**src/rtl/dice_ctrl_341446083683025490_if.sv**
```systemverilog
`default_nettype none
// ============================================================================
// Module      : dice_ctrl_341446083683025490_if
// Description : Signal bundle between the dice roll controller and its
//               surroundings (roll button, LFSR stage, LED/face outputs).
//               master : drives i_roll / i_lfsr, observes the outputs
//               slave  : the controller itself
// Ports       : i_roll    roll button level (asynchronous)
//               i_lfsr    current 3-bit LFSR state
//               o_lfsr_en LFSR step enable
//               o_led     [6:0] pips, [7] busy
//               o_value   settled face 1..6 (0 before first roll)
//               o_valid   face is settled and shown
//               o_stuck   settle gave up and forced face 1
// Revision    : 1.0 - initial release
// ============================================================================
interface dice_ctrl_341446083683025490_if;
    logic       i_roll;
    logic [2:0] i_lfsr;
    logic       o_lfsr_en;
    logic [7:0] o_led;
    logic [2:0] o_value;
    logic       o_valid;
    logic       o_stuck;

    modport master (
        output i_roll,
        output i_lfsr,
        input  o_lfsr_en,
        input  o_led,
        input  o_value,
        input  o_valid,
        input  o_stuck
    );

    modport slave (
        input  i_roll,
        input  i_lfsr,
        output o_lfsr_en,
        output o_led,
        output o_value,
        output o_valid,
        output o_stuck
    );
endinterface
`default_nettype wire

```
**src/rtl/dice_ctrl_341446083683025490.sv**
```systemverilog
`default_nettype none
// ============================================================================
// Module      : dice_ctrl_341446083683025490
// Description : Dice roll controller and pip decoder. Synchronises and
//               edge-detects the roll button, steps the LFSR through a
//               visible tumble animation, then settles on a legal face
//               (1..6) and drives the 7-pip LED pattern plus busy flag.
// Ports       : i_clk  clock
//               i_rst  asynchronous active-high reset
//               bus    dice_ctrl_341446083683025490_if.slave (roll, LFSR,
//                      LED, face value, valid, stuck)
// Revision    : 1.0 - initial release
// ============================================================================
module dice_ctrl_341446083683025490 #(
    parameter int TUMBLE_STEPS = 16,
    parameter int STEP_DIV     = 4,
    parameter int STUCK_LIMIT  = 8
) (
    input  wire logic                             i_clk,
    input  wire logic                             i_rst,
    dice_ctrl_341446083683025490_if.slave         bus
);

    localparam int SW = (STEP_DIV    > 1) ? $clog2(STEP_DIV)    : 1;
    localparam int TW = $clog2(TUMBLE_STEPS + 1);
    localparam int IW = (STUCK_LIMIT > 1) ? $clog2(STUCK_LIMIT) : 1;

    localparam logic [SW-1:0] c_step_load   = SW'(STEP_DIV - 1);
    localparam logic [TW-1:0] c_tumble_load = TW'(TUMBLE_STEPS);
    localparam logic [IW-1:0] c_inv_last    = IW'(STUCK_LIMIT - 1);

    typedef enum logic [1:0] {
        IDLE   = 2'd0,
        TUMBLE = 2'd1,
        SETTLE = 2'd2,
        SHOW   = 2'd3
    } state_t;

    state_t        r_state, w_state_nx;
    logic          r_s1, r_s2, r_s3;
    logic [SW-1:0] r_step,   w_step_nx;
    logic [TW-1:0] r_tumble, w_tumble_nx;
    logic [IW-1:0] r_inv,    w_inv_nx;
    logic [2:0]    r_face,   w_face_nx;
    logic [2:0]    r_value,  w_value_nx;
    logic          r_valid,  w_valid_nx;
    logic          r_stuck,  w_stuck_nx;
    logic          r_lfsr_en;
    logic          w_lfsr_en_nx;
    logic          w_accept;
    logic          w_legal;
    logic [6:0]    w_pips;

    // Rising edge of the synchronised button (s3 is a plain delay of s2)
    assign w_accept = r_s2 & ~r_s3;
    assign w_legal  = (bus.i_lfsr != 3'd0) && (bus.i_lfsr != 3'd7);

    // ------------------------------------------------------------------
    // State and datapath registers
    // ------------------------------------------------------------------
    always_ff @(posedge i_clk or posedge i_rst) begin
        if (i_rst) begin
            r_state   <= IDLE;
            r_s1      <= 1'b0;
            r_s2      <= 1'b0;
            r_s3      <= 1'b0;
            r_step    <= '0;
            r_tumble  <= '0;
            r_inv     <= '0;
            r_face    <= 3'd0;
            r_value   <= 3'd0;
            r_valid   <= 1'b0;
            r_stuck   <= 1'b0;
            r_lfsr_en <= 1'b0;
        end else begin
            r_state   <= w_state_nx;
            r_s1      <= bus.i_roll;
            r_s2      <= r_s1;
            r_s3      <= r_s2;
            r_step    <= w_step_nx;
            r_tumble  <= w_tumble_nx;
            r_inv     <= w_inv_nx;
            r_face    <= w_face_nx;
            r_value   <= w_value_nx;
            r_valid   <= w_valid_nx;
            r_stuck   <= w_stuck_nx;
            r_lfsr_en <= w_lfsr_en_nx;
        end
    end

    // ------------------------------------------------------------------
    // Next-state and datapath logic
    // ------------------------------------------------------------------
    always_comb begin
        w_state_nx  = r_state;
        w_step_nx   = r_step;
        w_tumble_nx = r_tumble;
        w_inv_nx    = r_inv;
        w_face_nx   = r_face;
        w_value_nx  = r_value;
        w_valid_nx  = r_valid;
        w_stuck_nx  = r_stuck;

        case (r_state)
            IDLE, SHOW: begin
                if (w_accept) begin
                    w_state_nx  = TUMBLE;
                    w_valid_nx  = 1'b0;
                    w_stuck_nx  = 1'b0;
                    w_face_nx   = 3'd0;
                    w_step_nx   = c_step_load;
                    w_tumble_nx = c_tumble_load;
                end
            end

            TUMBLE: begin
                if (r_step == '0) begin
                    w_step_nx   = c_step_load;
                    w_tumble_nx = r_tumble - TW'(1);
                    // Illegal samples leave the displayed face untouched
                    if (w_legal) begin
                        w_face_nx = bus.i_lfsr;
                    end
                    if (r_tumble == TW'(1)) begin
                        w_state_nx = SETTLE;
                        w_inv_nx   = '0;
                    end
                end else begin
                    w_step_nx = r_step - SW'(1);
                end
            end

            SETTLE: begin
                if (w_legal) begin
                    w_value_nx = bus.i_lfsr;
                    w_face_nx  = bus.i_lfsr;
                    w_valid_nx = 1'b1;
                    w_state_nx = SHOW;
                end else if (r_inv == c_inv_last) begin
                    // LFSR appears locked in an illegal state; give up on it
                    w_value_nx = 3'd1;
                    w_face_nx  = 3'd1;
                    w_valid_nx = 1'b1;
                    w_stuck_nx = 1'b1;
                    w_state_nx = SHOW;
                end else begin
                    w_inv_nx = r_inv + IW'(1);
                end
            end

            default: begin
                w_state_nx = IDLE;
            end
        endcase

        // Registered so the enable coincides with the busy state itself
        w_lfsr_en_nx = (w_state_nx == TUMBLE) || (w_state_nx == SETTLE);
    end

    // ------------------------------------------------------------------
    // Pip decoder: bit0 centre, 1 TL, 2 TR, 3 ML, 4 MR, 5 BL, 6 BR
    // ------------------------------------------------------------------
    always_comb begin
        w_pips = 7'h00;
        case (r_face)
            3'd1:    w_pips = 7'h01;
            3'd2:    w_pips = 7'h42;
            3'd3:    w_pips = 7'h43;
            3'd4:    w_pips = 7'h66;
            3'd5:    w_pips = 7'h67;
            3'd6:    w_pips = 7'h7E;
            default: w_pips = 7'h00;
        endcase
    end

    assign bus.o_led     = {(r_state == TUMBLE) || (r_state == SETTLE), w_pips};
    assign bus.o_lfsr_en = r_lfsr_en;
    assign bus.o_value   = r_value;
    assign bus.o_valid   = r_valid;
    assign bus.o_stuck   = r_stuck;

endmodule
`default_nettype wire

```
**src/flat_wrapper.sv**
```systemverilog
// flat-port wrapper written by rule: the top's interface ports become plain ports
module dice_ctrl_341446083683025490_flat 
#(
    parameter int TUMBLE_STEPS = 16,
    parameter int STEP_DIV     = 4,
    parameter int STUCK_LIMIT  = 8
)
  (i_clk, i_rst, bus_i_roll, bus_i_lfsr, bus_o_lfsr_en, bus_o_led, bus_o_value, bus_o_valid, bus_o_stuck);
  dice_ctrl_341446083683025490_if bus_i ();
  input  wire logic i_clk;
  input  wire logic i_rst;
  input wire logic [$bits(bus_i.i_roll)-1:0] bus_i_roll;
  input wire logic [$bits(bus_i.i_lfsr)-1:0] bus_i_lfsr;
  output wire logic [$bits(bus_i.o_lfsr_en)-1:0] bus_o_lfsr_en;
  output wire logic [$bits(bus_i.o_led)-1:0] bus_o_led;
  output wire logic [$bits(bus_i.o_value)-1:0] bus_o_value;
  output wire logic [$bits(bus_i.o_valid)-1:0] bus_o_valid;
  output wire logic [$bits(bus_i.o_stuck)-1:0] bus_o_stuck;
  assign bus_i.i_roll = bus_i_roll;
  assign bus_i.i_lfsr = bus_i_lfsr;
  assign bus_o_lfsr_en = bus_i.o_lfsr_en;
  assign bus_o_led = bus_i.o_led;
  assign bus_o_value = bus_i.o_value;
  assign bus_o_valid = bus_i.o_valid;
  assign bus_o_stuck = bus_i.o_stuck;
  dice_ctrl_341446083683025490 #(.TUMBLE_STEPS(TUMBLE_STEPS), .STEP_DIV(STEP_DIV), .STUCK_LIMIT(STUCK_LIMIT)) u_core (.i_clk(i_clk), .i_rst(i_rst), .bus(bus_i));
endmodule
```
**config.mk**
```make
export PLATFORM = ihp-sg13g2
export DESIGN_NAME = dice_ctrl_341446083683025490_flat
export DESIGN_NICKNAME = d
export VERILOG_FILES = /design/src/rtl/dice_ctrl_341446083683025490_if.sv /design/src/rtl/dice_ctrl_341446083683025490.sv /design/src/flat_wrapper.sv
export SDC_FILE = /design/constraint.sdc
export NUM_CORES = 1
export LEC_CHECK = 0
export BUFFER_PORTS_ARGS = -buffer_cell sg13g2_buf_1
export CAP_MARGIN = 20
export CORE_MARGIN = 20
export CORE_UTILIZATION = 40
export CTS_BUF_LIST = sg13g2_buf_16
export DETAILED_ROUTE_END_ITERATION = 7
export SYNTH_ARGS = -nofsm -noshare
export SYNTH_HDL_FRONTEND = slang
export SYNTH_SLANG_ARGS = --single-unit
```
**constraint.sdc**
```tcl
create_clock -name i_clk -period 2.45 [get_ports i_clk]
set_input_delay 0.49 -clock i_clk [delete_from_list [all_inputs] [get_ports i_clk]]
set_output_delay 0.49 -clock i_clk [all_outputs]
set_load 0.1 [all_outputs]
```
# ---- Word level (Yosys, flattened, before mapping)
# Index checks and enable logic that the tools add are counted.
dict set report op_classes {
  n_addsub 3
  n_eq_ne 22
  muxes 30
  bitwise 2
  n_reduce_logical 18
}
# cell n
set ops {}
lappend ops {{7-bit one-hot mux with 6 select lines} 1}
lappend ops {{3-bit 2-to-1 mux} 9}
lappend ops {{2-bit 2-to-1 mux} 7}
lappend ops {{3-bit equality test (second input constant)} 4}
lappend ops {{5-bit 2-to-1 mux} 2}
lappend ops {{2-bit by 1-bit != test with 1-bit output (second input constant)} 5}
lappend ops {{5-bit one-hot mux with 2 select lines} 1}
lappend ops {{3-bit one-hot mux with 3 select lines} 1}
lappend ops {{4-bit AND reduction} 2}
lappend ops {{2-bit nonzero test} 4}
lappend ops {{2-bit equality test (second input constant)} 3}
lappend ops {{3-bit by 2-bit equality test with 1-bit output (second input constant)} 2}
lappend ops {{2-bit one-hot mux with 3 select lines} 1}
lappend ops {{3-bit one-hot mux with 2 select lines} 1}
lappend ops {{3-bit AND reduction} 2}
lappend ops {{5-bit by 1-bit equality test with 1-bit output (second input constant)} 1}
lappend ops {{5-bit AND reduction} 1}
lappend ops {{5-bit by 1-bit subtractor with 5-bit output (second input constant)} 1}
lappend ops {{2-bit by 1-bit equality test with 1-bit output (second input constant)} 2}
lappend ops {{2-bit zero test} 2}
lappend ops {{1-bit 2-to-1 mux} 4}
lappend ops {{2-bit != test (second input constant)} 2}
lappend ops {{1-bit one-hot mux with 2 select lines} 2}
lappend ops {{2-bit one-hot mux with 2 select lines} 1}
lappend ops {{other kinds (12)} 14}
dict set report totals {
  ff_bits 24
  out_inout_bits 14
  word_cells 87
}

# ---- Logic depth before layout (Yosys ltp)
# Gate-level depths: netlist (run 1).
dict set report depth {
  depth_word 6
  depth_mapped 5
}

# ---- Least setup slack after synthesis (run 1)
# OpenSTA, ideal clock, no wires.
dict set report synth_path {
  path_type {register -> output}
  start {register u_core.r_face[2]}
  end {output port bus_o_led[4]}
  arrival_ns 1.381
  t_required_ns 1.960
  setup_slack_ns 0.579
  stages_incl_launch_ff 4
  path_buffers 1
  cell_sequence {dfrbpq_1 -> nand2_1 -> nor2_1 -> buf_1}
}
dict set report synth_via {
  elab_chain_len 2
  elab_cells_between_ends 7
  classes_between {eq/ne (6); mux (1)}
}
# item line_no
set synth_lines {}
lappend synth_lines {{start, declared} dice_ctrl_341446083683025490.sv:44} ;# logic [2:0] r_face, w_face_nx;
lappend synth_lines {{start signal, assigned} dice_ctrl_341446083683025490.sv:83} ;# r_face <= w_face_nx;
lappend synth_lines {{3-bit equality test, or another cell as far along} dice_ctrl_341446083683025490.sv:165} ;# case (r_face)
lappend synth_lines {{7-bit one-hot mux with 6 select lines *} dice_ctrl_341446083683025490.sv:165}
lappend synth_lines {{end, declared} flat_wrapper.sv:15} ;# output wire logic [$bits(bus_i.o_led)-1:0] bus_o_led;
# Mark *: on every way between the ends. The rest lies on a longest branch, timed or not.

# ---- Worst setup path in the final report (run 1)
dict set report layout_path {
  start {register u_core.r_state[0]}
  end {output port bus_o_led[7]}
}
dict set report layout_via {
  elab_chain_len 2
  elab_cells_between_ends 3
  classes_between {eq/ne (2); reduce/logical (1)}
}
# item line_no
set layout_lines {}
lappend layout_lines {{start, declared} dice_ctrl_341446083683025490.sv:39} ;# state_t r_state, w_state_nx;
lappend layout_lines {{start signal, assigned} dice_ctrl_341446083683025490.sv:76} ;# r_state <= w_state_nx;
lappend layout_lines {{2-bit by 1-bit equality test with 1-bit output / 2-bit equality test (equally long branches)} dice_ctrl_341446083683025490.sv:176} ;# assign bus.o_led = {(r_state == TUMBLE) || (r_state == SETTLE), w_pips};
lappend layout_lines {{1-bit logical OR *} dice_ctrl_341446083683025490.sv:176}
# Marked as above.

==> summary.md, run 1 <==
| Metric | Value |
|---|---|
| Final period util | `0.602` |
| Cts hold-fix bufs | `0` |
| Routed WL | `3640 um` |
| Nets | `171` |
| Worst-Skew Late Latency | `0.13 ns` |
| Final Max Slew Viols | `0` |
| Sequential share of the synthesized area | `0.523` |
| CTS root buffer | `buf_16` |
| Worst R2R Setup Slack | `1.29 ns` |
| WHS Endpoint | `u_core.r_s2` |
| Critical-path top delay cell | `buf_1` |
| Crit end category | `output port` |
| Final hold viol count | `0` |
| Row Count | `19` |
| Setup repair bufs after CTS | `0` |
| Antenna violations before repair | `0` |
| DRC Markers | `0` |
| Setup violations, final | `0` |
| WS Path Type | `reg -> out` |
| Drt pass-1 iters | `4` |
| Area of the multi-input gates | `960 um^2` |
| Slew HR | `0.827` |
| Unrepaired setup endpoints after global routing | `no` |
| Min-Delay Startpoint | `u_core.r_s1` |
| CTS tree | `built` |
| TritonCTS Buffers | `5` |
| Num Clock Sinks | `24` |
| FF/Latch Area | `1180 um^2` |
| Avg WL per Cell | `22.3 um` |
| Comb pwr share | `0.083` |
| Layout fillers | `313` |
| Share of layout cells above drive strength 1 | `0.0736` |
| Total grt overflow | `0` |
| Clock skew | `0.00153 ns` |
| Hold crit path type | `reg -> reg` |
| Reg-to-reg endpoint | `u_core.r_face[2]` |
| WP buf/inv | `1` |
| Gate count after technology mapping | `138` |
| Worst-margin pin slew | `0.433 ns` |
| Global placement routability congestion | `0.476` |
| Finished Cell Area | `2620 um^2` |
| Sequential power share | `0.513` |
| Core area | `5340 um^2` |
| FF-to-FF Start | `u_core.r_state[1]` |
| Post-cts sizing count | `0` |
| Clock share of power | `0.404` |
| Placed Area | `2390 um^2` |
| Post-DP HPWL | `2950 um` |
| Vias | `987` |
| Setup TNS | `0 ns` |
| Run status | `complete, no violations` |
| Tapcells | `0` |
| Yosys warns | `1` |
| Largest net degree at the start of global routing | `9` |
| Sw Share | `0.181` |
| DR iter-0 viols | `55` |
| GRT Util Overall | `0.0415` |
| Syn Std Cell Area | `2250 um^2` |
| Final Non-Filler Cells | `163` |
| Hold depth | `0` |
| Achievable Freq | `678 MHz` |
| # port buffers | `19` |
| Inst Count DP | `158` |
| Top delay family on crit path | `buffers and inverters` |
| Height of the die | `115 um` |
| Distinct cells, synth | `25` |
| Global-route wire length before repair | `5990 um` |
| Critical path's largest stage delay | `0.35 ns` |
| Worst Path Required | `1.96 ns` |
| Antenna viol nets, final | `0` |
| Crit path launch type | `flop` |
| DIE AREA | `13200 um^2` |
| Seq cells post-synth | `24` |
| Initial core utilization | `0.421` |
| CTS max path bufs | `2` |
| Net count after synthesis | `144` |
| Minimum clock period | `1.48 ns` |
| Die width | `115 um` |
| Max Cap Viol | `0` |
| Syn_area_per_cell | `16.3 um^2` |
| Clock-pin slew on the worst setup and hold paths | `0.02 ns` |
| Crit-path cells | `nand2b_2 -> nand2_1 -> buf_1` |
| NetSw | `181 uW` |
| Max-fanout violation count | `0` |
| Top_reg_cell synth | `dfrbpq_1` |
| I/O pin total | `20` |
| Pint | `820 uW` |
| Area growth, synth to finish | `16.5%` |
| Vias per inst | `6.06` |
| H-tree lvl count | `2` |
| Static leakage | `186 nW` |
| Inserted Diodes | `0` |
| WP data arrival | `0.99 ns` |
| Hold_ws | `0.201 ns` |
| Pwr per Cell Area | `383 nW/um^2` |
| CP Max Fanout | `8` |
| Vias in the first global route | `1017` |
| R2R depth | `4` |
| Worst vdd ir | `2.11 mV` |
## cells by family (layout without fill, tap and decap cells)
kind of cell / Yosys count / in the layout / synth area share
AO/OA/AOI/OAI: 38 / 38 / 0.173
XOR/XNOR: 2 / 2 / 0.0129
buffers and inverters: 19 / 44 / 0.0500
flip-flops: 24 / 24 / 0.523
multiplexers: 5 / 5 / 0.0412
AND/OR/NAND/NOR: 50 / 50 / 0.199
## worst register-to-register path, stage delays in order (launching register included)
cell and delay (ns):
dfrbpq_1 0.25, nor2b_2 0.23, nor3_2 0.13, a221oi_1 0.22, mux2_1 0.22
## power groups by stage
| stage | registers [mW] | clock network, mW | logic [mW] |
|---|---|---|---|
| after global placement | 0.516 | 0 | 0.0834 |
| after floorplan | 0.523 | 0 | 0.0635 |
| after detailed placement | 0.517 | 0 | 0.0845 |
| after CTS | 0.514 | 0.409 | 0.0847 |
| final | 0.514 | 0.405 | 0.0835 |
| after global routing | 0.514 | 0.427 | 0.0891 |
## state kept, by name (all words and copies together) (netlist names), 2 cells and up
signal              cells
u_core.bus.o_value      3
u_core.r_inv            3
u_core.r_face           3
u_core.r_state          2
u_core.r_step           2
u_core.r_tumble         5
## synth_stat cells, drive strengths merged, types with 4 or more instances
cell | number | share of area
o21ai | 15 | 0.061
nor2b | 5 | 0.023
a22oi | 4 | 0.019
mux2 | 5 | 0.041
nand2 | 13 | 0.042
a21oi | 10 | 0.040
nor2 | 9 | 0.029
dfrbpq | 24 | 0.52
inv | 15 | 0.036
nor3 | 5 | 0.027
nand3 | 8 | 0.032
a21o | 6 | 0.034
buf | 4 | 0.014
and2 | 5 | 0.020
## worst max-delay path by stage
stage	startpoint	cells past startpoint	end	slack (ns)
after floorplan	u_core.r_face[2]	3	bus_o_led[4]	0.58
after global placement	bus_i_lfsr[0]	5	u_core.r_face[1]	1.02
after detailed placement	bus_i_lfsr[0]	5	u_core.r_face[2]	0.96
after CTS	u_core.r_state[0]	3	bus_o_led[7]	0.97
after global routing	u_core.r_state[0]	3	bus_o_led[7]	0.94
final	u_core.r_state[0]	3	bus_o_led[7]	0.97
## layer usage
layer | share of wire | vias to the layer above | wire (um) | global-route usage
Metal1 | - | 543 | - | -
Metal2 | 0.56 | 438 | 2050 | 0.115
Metal3 | 0.43 | 6 | 1550 | 0.0583
Metal4 | 0.0096 | 0 | 35 | 0
Metal5 | 0 | - | 0 | 0
## final cells by class
cell class,instances,area share
Multi-Input combinational cell,95,0.367
Timing Repair Buffer,24,0.0665
Inverter,15,0.0312
Sequential cell,24,0.449
Clock buffer,5,0.0866
## placed cells by master, fill, tap and decap left out, drive strengths merged
master	synthesis	final
a21oi	10	10
nand2b	3	3
nor4	1	1
and2	5	5
xnor2	1	1
nand2	13	13
nor3	5	5
nor2	9	9
dfrbpq	24	24
a22oi	4	4
buf	4	29
or2	1	1
a221oi	3	3
a21o	6	6
nand3	8	8
xor2	1	1
mux2	5	5
o21ai	15	15
inv	15	15
nor2b	5	5
## stage by stage
stage          setup slack (ns)   util  power, mW
6_report                  0.974  0.490       1.00
3_5_place_dp              0.961  0.448      0.601
2_1_floorplan             0.579      -      0.586
4_1_cts                   0.968  0.490       1.01
3_3_place_gp               1.02  0.448      0.599
5_1_grt                   0.938  0.490       1.03
(Power assumes the default switching activity.)
==> run 2, diff against run 1 <==
Clock period 2.45 ns to 1.4 ns, I/O delays scaled along.
==> summary.md, run 2 (synthesized netlist as in run 1, its figures left out) <==
| Metric | Value |
|---|---|
| Worst-Skew Late Latency | `0.13 ns (about the same)` |
| Metal3 Usage GRT | `0.0631 (+0.00479)` |
| Routing usage on Metal2 | `0.107 (-0.00783)` |
| Cts hold-fix bufs | `0 (unchanged)` |
| Max-fanout violation count | `0 (unchanged)` |
| DIE AREA | `13200 um^2 (unchanged)` |
| H-tree lvl count | `2 (unchanged)` |
| Height of the die | `115 um (unchanged)` |
| Setup violations, final | `0 (unchanged)` |
| Antenna viol nets, final | `0 (unchanged)` |
| Row Count | `19 (unchanged)` |
| Max Cap Viol | `0 (unchanged)` |
| Top delay family on crit path | `simple AND/OR/NAND/NOR gates` |
| Hold crit path type | `reg -> reg` |
| Global placement routability congestion | `0.476 (+0.13%)` |
| Area growth, synth to finish | `17.2%` |
| Vias in the first global route | `1006 (-1.1%)` |
| Final Max Slew Viols | `0 (unchanged)` |
| DR iter-0 viols | `43 (-22%)` |
| CP Max Fanout | `7 (-1)` |
| I/O pin total | `20 (unchanged)` |
| Antenna violations before repair | `0 (unchanged)` |
| Post-DP HPWL | `2960 um (+0.47%)` |
| Avg WL per Cell | `22.7 um (+1.6%)` |
| Post-cts sizing count | `0 (unchanged)` |
| Final period util | `0.827` |
| Run status | `complete, no violations` |
| Critical-path top delay cell | `dfrbpq_1` |
| Initial core utilization | `0.421 (unchanged)` |
| # port buffers | `19 (unchanged)` |
| Largest reg by FF count | `u_core.r_tumble` |
| Slew HR | `0.830 (+0.00310)` |
| Vias | `986 (-0.10%)` |
| Nets | `171 (unchanged)` |
| Largest net degree at the start of global routing | `9 (unchanged)` |
| Die width | `115 um (unchanged)` |
| Achievable Freq | `864 MHz` |
| CTS tree | `built` |
| Setup TNS | `0 ns (unchanged)` |
| Total grt overflow | `0 (unchanged)` |
| Pwr per Cell Area | `667 nW/um^2 (+74%)` |
| Crit-path cells | `nor2b_2 -> nor3_2 -> a221oi_1 -> mux2_1` |
| Area of the multi-input gates | `969 um^2 (+0.95%)` |
| Clock-pin slew on the worst setup and hold paths | `0.02 ns (about the same)` |
| Routed WL | `3700 um (+1.6%)` |
| Worst-margin pin slew | `0.425 ns (-0.00778 ns)` |
| Minimum clock period | `1.16 ns` |
| Tapcells | `0 (unchanged)` |
| Unrepaired setup endpoints after global routing | `no` |
| Clock skew | `0.000498 ns (-0.00103 ns)` |
| Inst Count DP | `158 (unchanged)` |
| Crit end category | `flop` |
| Final hold viol count | `0 (unchanged)` |
| WP data arrival | `1.17 ns (+0.18 ns)` |
| CTS root buffer | `buf_16` |
| Drt pass-1 iters | `4 (unchanged)` |
| Worst Path Required | `1.42 ns (-0.54 ns)` |
| Vias per inst | `6.05 (-0.10%)` |
| CTS max path bufs | `2 (unchanged)` |
| Commonest non-fill, non-tap cell in the layout | `dfrbpq_1` |
| Inserted Diodes | `0 (unchanged)` |
| Global-route wire length before repair | `5930 um (-1.1%)` |
| FF/Latch Area | `1180 um^2 (unchanged)` |
| GRT Metal4 Usage | `0 (unchanged)` |
| DRC Markers | `0 (unchanged)` |
| Static leakage | `186 nW (about the same)` |
| WP buf/inv | `0 (-1)` |
| Critical path's largest stage delay | `0.24 ns (-0.11 ns)` |
| Core area | `5340 um^2 (unchanged)` |
| Highest-count cells in the layout ignoring fill and taps | `dfrbpq_1 (24), buf_1 (20), o21ai_1 (15), inv_1 (15), nand2_1 (13)` |
| Worst vdd ir | `4.41 mV (+110%)` |
| Crit path launch type | `flop` |
| Final Non-Filler Cells | `163 (unchanged)` |
| Largest register FFs | `5 (unchanged)` |
| Setup repair bufs after CTS | `0 (unchanged)` |
| GRT Util Overall | `0.0412 (-0.000322)` |
| TritonCTS Buffers | `5 (unchanged)` |
| WS Path Type | `reg -> reg` |
| Share of layout cells above drive strength 1 | `0.110 (+0.0368)` |
| Top Usage Layer GRT | `Metal2` |
| Layout fillers | `305 (-2.6%)` |
| Num Clock Sinks | `24 (unchanged)` |
[run 2: changes by cell type in the layout (fill, tap and decap cells not counted)]
cell,change
a21oi_1,-1
a21oi_2,+1
buf_1,-4
buf_2,+4
nor2_1,-1
nor2_2,+1
[run 2: metrics by stage]
stage / worst slack (ns) / area (um^2) / util / hold WS (ns) / power (mW)
final: 0.242 / 2630 / 0.493 / 0.191 / 1.76
after global routing: 0.157 / 2630 / 0.493 / 0.199 / 1.80
after CTS: 0.232 / 2630 / 0.493 / 0.192 / 1.77
after detailed placement: 0.121 / 2410 / 0.451 / 0.186 / 1.06
after global placement: 0.178 / 2410 / 0.451 / 0.190 / 1.05
after floorplan: 0.0599 / 2260 / - / 0.184 / 1.03
[run 2: power by group]
part / internal (mW) / switching, mW
logic: 0.0281 / 0.121
clock network: 0.519 / 0.189
registers: 0.890 / 0.00838
total: 1.44 / 0.319
[run 2: worst paths after layout]
path,cells past startpoint,from,to,slack (ns)
worst max-delay path,4,u_core.r_state[1],u_core.r_face[1],0.24
worst max register to register,4,u_core.r_state[1],u_core.r_face[1],0.24
max in group asynchronous,3,i_rst,u_core.bus.o_value[2],0.62
worst min register to register,0,u_core.r_s1,u_core.r_s2,0.19
worst min-delay path,0,u_core.r_s1,u_core.r_s2,0.19
min in group asynchronous,2,i_rst,u_core.r_s1,0.49
[run 2: metal layers]
metal / up-vias / wire length [um]
Metal3: 10 / 1590
Metal5: - / 0
Metal4: 0 / 60
Metal1: 545 / -
Metal2: 431 / 2050
[run 2: layout make-up]
cell class              count  area share
clock buffers               5      0.0861
inverters                  15      0.0310
multi-input cells          95       0.368
flip-flops and latches     24       0.446
repair buffers             24      0.0689
==> run 3, diff against run 2 <==
Settings changed: ABC_AREA from default to 1.
Clock period 1.4 ns to 1 ns, I/O delays scaled along.
==> summary.md, run 3 <==
| Metric | Value |
|---|---|
| Run status | `complete, no violations` |
| Worst-margin pin slew | `0.235 ns (-0.190 ns)` |
| Initial core utilization | `0.430 (+0.00889)` |
| WS Path Type | `reg -> out` |
| Top_reg_cell synth | `dfrbpq_1` |
| Tapcells | `0 (unchanged)` |
| Final hold viol count | `0 (unchanged)` |
| H-tree lvl count | `2 (unchanged)` |
| WP data arrival | `0.74 ns (-0.43 ns)` |
| Vias in the first global route | `1169 (+16%)` |
| Worst R2R Setup Slack | `0.08 ns (-0.16 ns)` |
| Worst-Skew Late Latency | `0.13 ns (about the same)` |
| Largest family of logic cells by synthesized area | `simple AND/OR/NAND/NOR gates` |
| Final core utilization | `0.549 (+0.0563)` |
| Max-fanout violation count | `0 (unchanged)` |
| Antenna viol nets, final | `0 (unchanged)` |
| DR iter-0 viols | `77 (+79%)` |
| Xor/xnor share of the synthesized area | `0.00613 (-0.00679)` |
| Post-synth top cells | `nand2_1 (50), nor2_1 (26), dfrbpq_1 (24)` |
| Vias | `1199 (+22%)` |
| CTS max path bufs | `2 (unchanged)` |
| CTS root buffer | `buf_16` |
| Total grt overflow | `0 (unchanged)` |
| Syn Std Cell Area | `2370 um^2 (+5.4%)` |
| Highest-count cells in the layout ignoring fill and taps | `nand2_1 (45), nor2_1 (25), inv_1 (24)` |
| Vias per inst | `5.45 (-9.9%)` |
| Pwr per Cell Area | `852 nW/um^2 (+28%)` |
| Cell with the most instances after synthesis | `nand2_1` |
| NetSw | `509 uW (+60%)` |
| Minimum clock period | `0.942 ns` |
| Clock share of power | `0.402 (about the same)` |
| Gate count after technology mapping | `177 (+28%)` |
| TritonCTS Buffers | `5 (unchanged)` |
| Routed WL | `4160 um (+12%)` |
| Post-DP HPWL | `3270 um (+10%)` |
| Worst vdd ir | `5.73 mV (+30%)` |
| Setup WS pre-CTS | `-0.0372 ns (-0.158 ns)` |
| Net count after synthesis | `183 (+27%)` |
| Largest net degree at the start of global routing | `9 (unchanged)` |
| Commonest non-fill, non-tap cell in the layout | `nand2_1` |
| Slew HR | `0.906 (+0.0757)` |
| Global placement routability congestion | `0.492 (+3.3%)` |
| DIE AREA | `13700 um^2 (+3.5%)` |
| GRT Util Overall | `0.0446 (+0.00337)` |
| Drt pass-1 iters | `4 (unchanged)` |
| Complex-gate fraction of the synthesized area | `0.112 (-0.0617)` |
| Cell taking the most area after synthesis | `dfrbpq_1` |
| CTS tree | `built` |
| Area growth, synth to finish | `27.9%` |
| Nets | `225 (+32%)` |
| Comb pwr share | `0.102 (+0.017)` |
| Largest register FFs | `5 (unchanged)` |
| Final Max Slew Viols | `0 (unchanged)` |
| Row Count | `19 (unchanged)` |
| Clock-pin slew on the worst setup and hold paths | `0.02 ns (about the same)` |
| Achievable Freq | `1060 MHz` |
| Simple-Gate Fraction of Synth Area | `0.312 (+0.112)` |
| Avg WL per Cell | `18.9 um (-17%)` |
| Largest reg by FF count | `u_core.r_tumble` |
| Antenna violations before repair | `0 (unchanged)` |
| Yosys top cell area share | `0.496 (-0.0269)` |
| # port buffers | `19 (unchanged)` |
| Core area | `5520 um^2 (+3.2%)` |
| Height of the die | `117 um (+1.7%)` |
| Worst setup margin | `0.0584 ns (-0.184 ns)` |
| Setup violations, final | `0 (unchanged)` |
| Syn_area_per_cell | `13.4 um^2 (-18%)` |
| Seq cells post-synth | `24 (unchanged)` |
| Max Cap Viol | `0 (unchanged)` |
| Distinct cells, synth | `18 (-28%)` |
| Synth top area cells | `dfrbpq_1 (50%), nand2_1 (15%), nor2_1 (8.0%)` |
| Sequential power share | `0.497 (-0.015)` |
| Crit end category | `output port` |
| Yosys warns | `1 (unchanged)` |
| I/O pin total | `20 (unchanged)` |
| Static leakage | `172 nW (-7.1%)` |
| Global-route wire length before repair | `6800 um (+15%)` |
| Hold crit path type | `in -> reg` |
| Sequential share of the synthesized area | `0.496 (-0.0269)` |
| Final period util | `0.942` |
| Num Clock Sinks | `24 (unchanged)` |
| Die width | `117 um (+1.7%)` |
| Cts hold-fix bufs | `0 (unchanged)` |
| Sw Share | `0.197 (+0.0157)` |
| CP Max Fanout | `5 (-2)` |
| Share of layout cells above drive strength 1 | `0.223 (+0.112)` |
| Inserted Diodes | `0 (unchanged)` |
| Pint | `2.07 mW (+44%)` |
| DRC Markers | `0 (unchanged)` |
| Multiplexer area fraction after synthesis | `0 (-0.0412)` |
| Crit path launch type | `flop` |
| Clock skew | `0.000824 ns (+0.000326 ns)` |
| Unrepaired setup endpoints after global routing | `yes` |
| Worst Path Required | `0.80 ns (-0.62 ns)` |
-- run 3: cell types whose count changed in the layout (fill, tap and decap cells not counted), moves of 4 or more --
cell	before	now
buf_2	4	9
dfrbpq_1	24	20
nand2_2	0	10
nand2_1	13	45
nor2_1	8	25
dfrbpq_2	0	4
inv_1	15	24
a21oi_1	9	15
a22oi_1	4	0
o21ai_1	15	8
a21o_1	6	2
buf_4	0	9
mux2_1	4	0
and2_1	5	0
-- run 3: cells by family (layout without fill, tap and decap cells) --
family          after synthesis  count (layout)
xor+xnor                      1               1
simple gates                 95              95
flops                        24              24
compound gates               28              28
buf+inv                      29              72
-- run 3: worst max-delay path, stage by stage, from the launching register on --
cell and delay [ns]:
dfrbpq_2 0.20, inv_1 0.06, nand2_2 0.09, buf_8 0.10, nand2_2 0.05, buf_8 0.11
-- run 3: path summary, 6_finish.rpt --
path	start	endpoint	cells after the start
worst max-delay path	u_core.r_state[0]	bus_o_led[7]	5
worst max register to register	u_core.r_state[1]	u_core.r_tumble[2]	8
min in group asynchronous	i_rst	u_core.r_tumble[2]	2
max in group asynchronous	i_rst	u_core.r_inv[2]	3
worst min register to register	u_core.r_s1	u_core.r_s2	0
worst min-delay path	bus_i_roll	u_core.r_s1	1
-- run 3: what timing repair did --
action | 4_1_cts | 5_1_grt
cloned | 0 | 0
endpoints found under the hold margin | 0 | 0
endpoints found under the setup margin | 4 | 17
setup buffers | 1 | 4
pin swaps | 0 | 1
resized for setup | 3 | 12
-- run 3: stage by stage --
stage          cell area [um^2]  power (mW)  std cells  setup TNS (ns)  hold slack (ns)
2_1_floorplan              2420        1.51        177          -0.762            0.184
3_3_place_gp               2690        1.55        207        -0.00482            0.186
3_5_place_dp               2690        1.55        207         -0.0918            0.186
4_1_cts                    2950        2.61        216               0            0.139
5_1_grt                    3030        2.66        220         -0.0264            0.145
6_report                   3030        2.58        220               0            0.146
-- run 3: power by group through the flow --
stage	registers [mW]	clock network [mW]	logic, mW
2_1_floorplan	1.31	0	0.205
3_3_place_gp	1.29	0	0.262
3_5_place_dp	1.29	0	0.264
4_1_cts	1.28	1.06	0.265
5_1_grt	1.28	1.10	0.276
6_report	1.28	1.04	0.262
-- run 3: layout make-up --
cell class	instances	area, um^2
clock buffer	5	227
clock inverter	3	16.3
fill	324	2490
inverter	26	161
multi-input combinational	124	1050
sequential	24	1180
timing repair buffer	38	390
-- run 3: per-layer routing --
metal	GRT usage	up-vias	routed length (um)
Metal5	0	-	0
Metal2	0.115	529	2250
Metal1	-	653	-
Metal4	0	0	110
Metal3	0.0688	17	1790
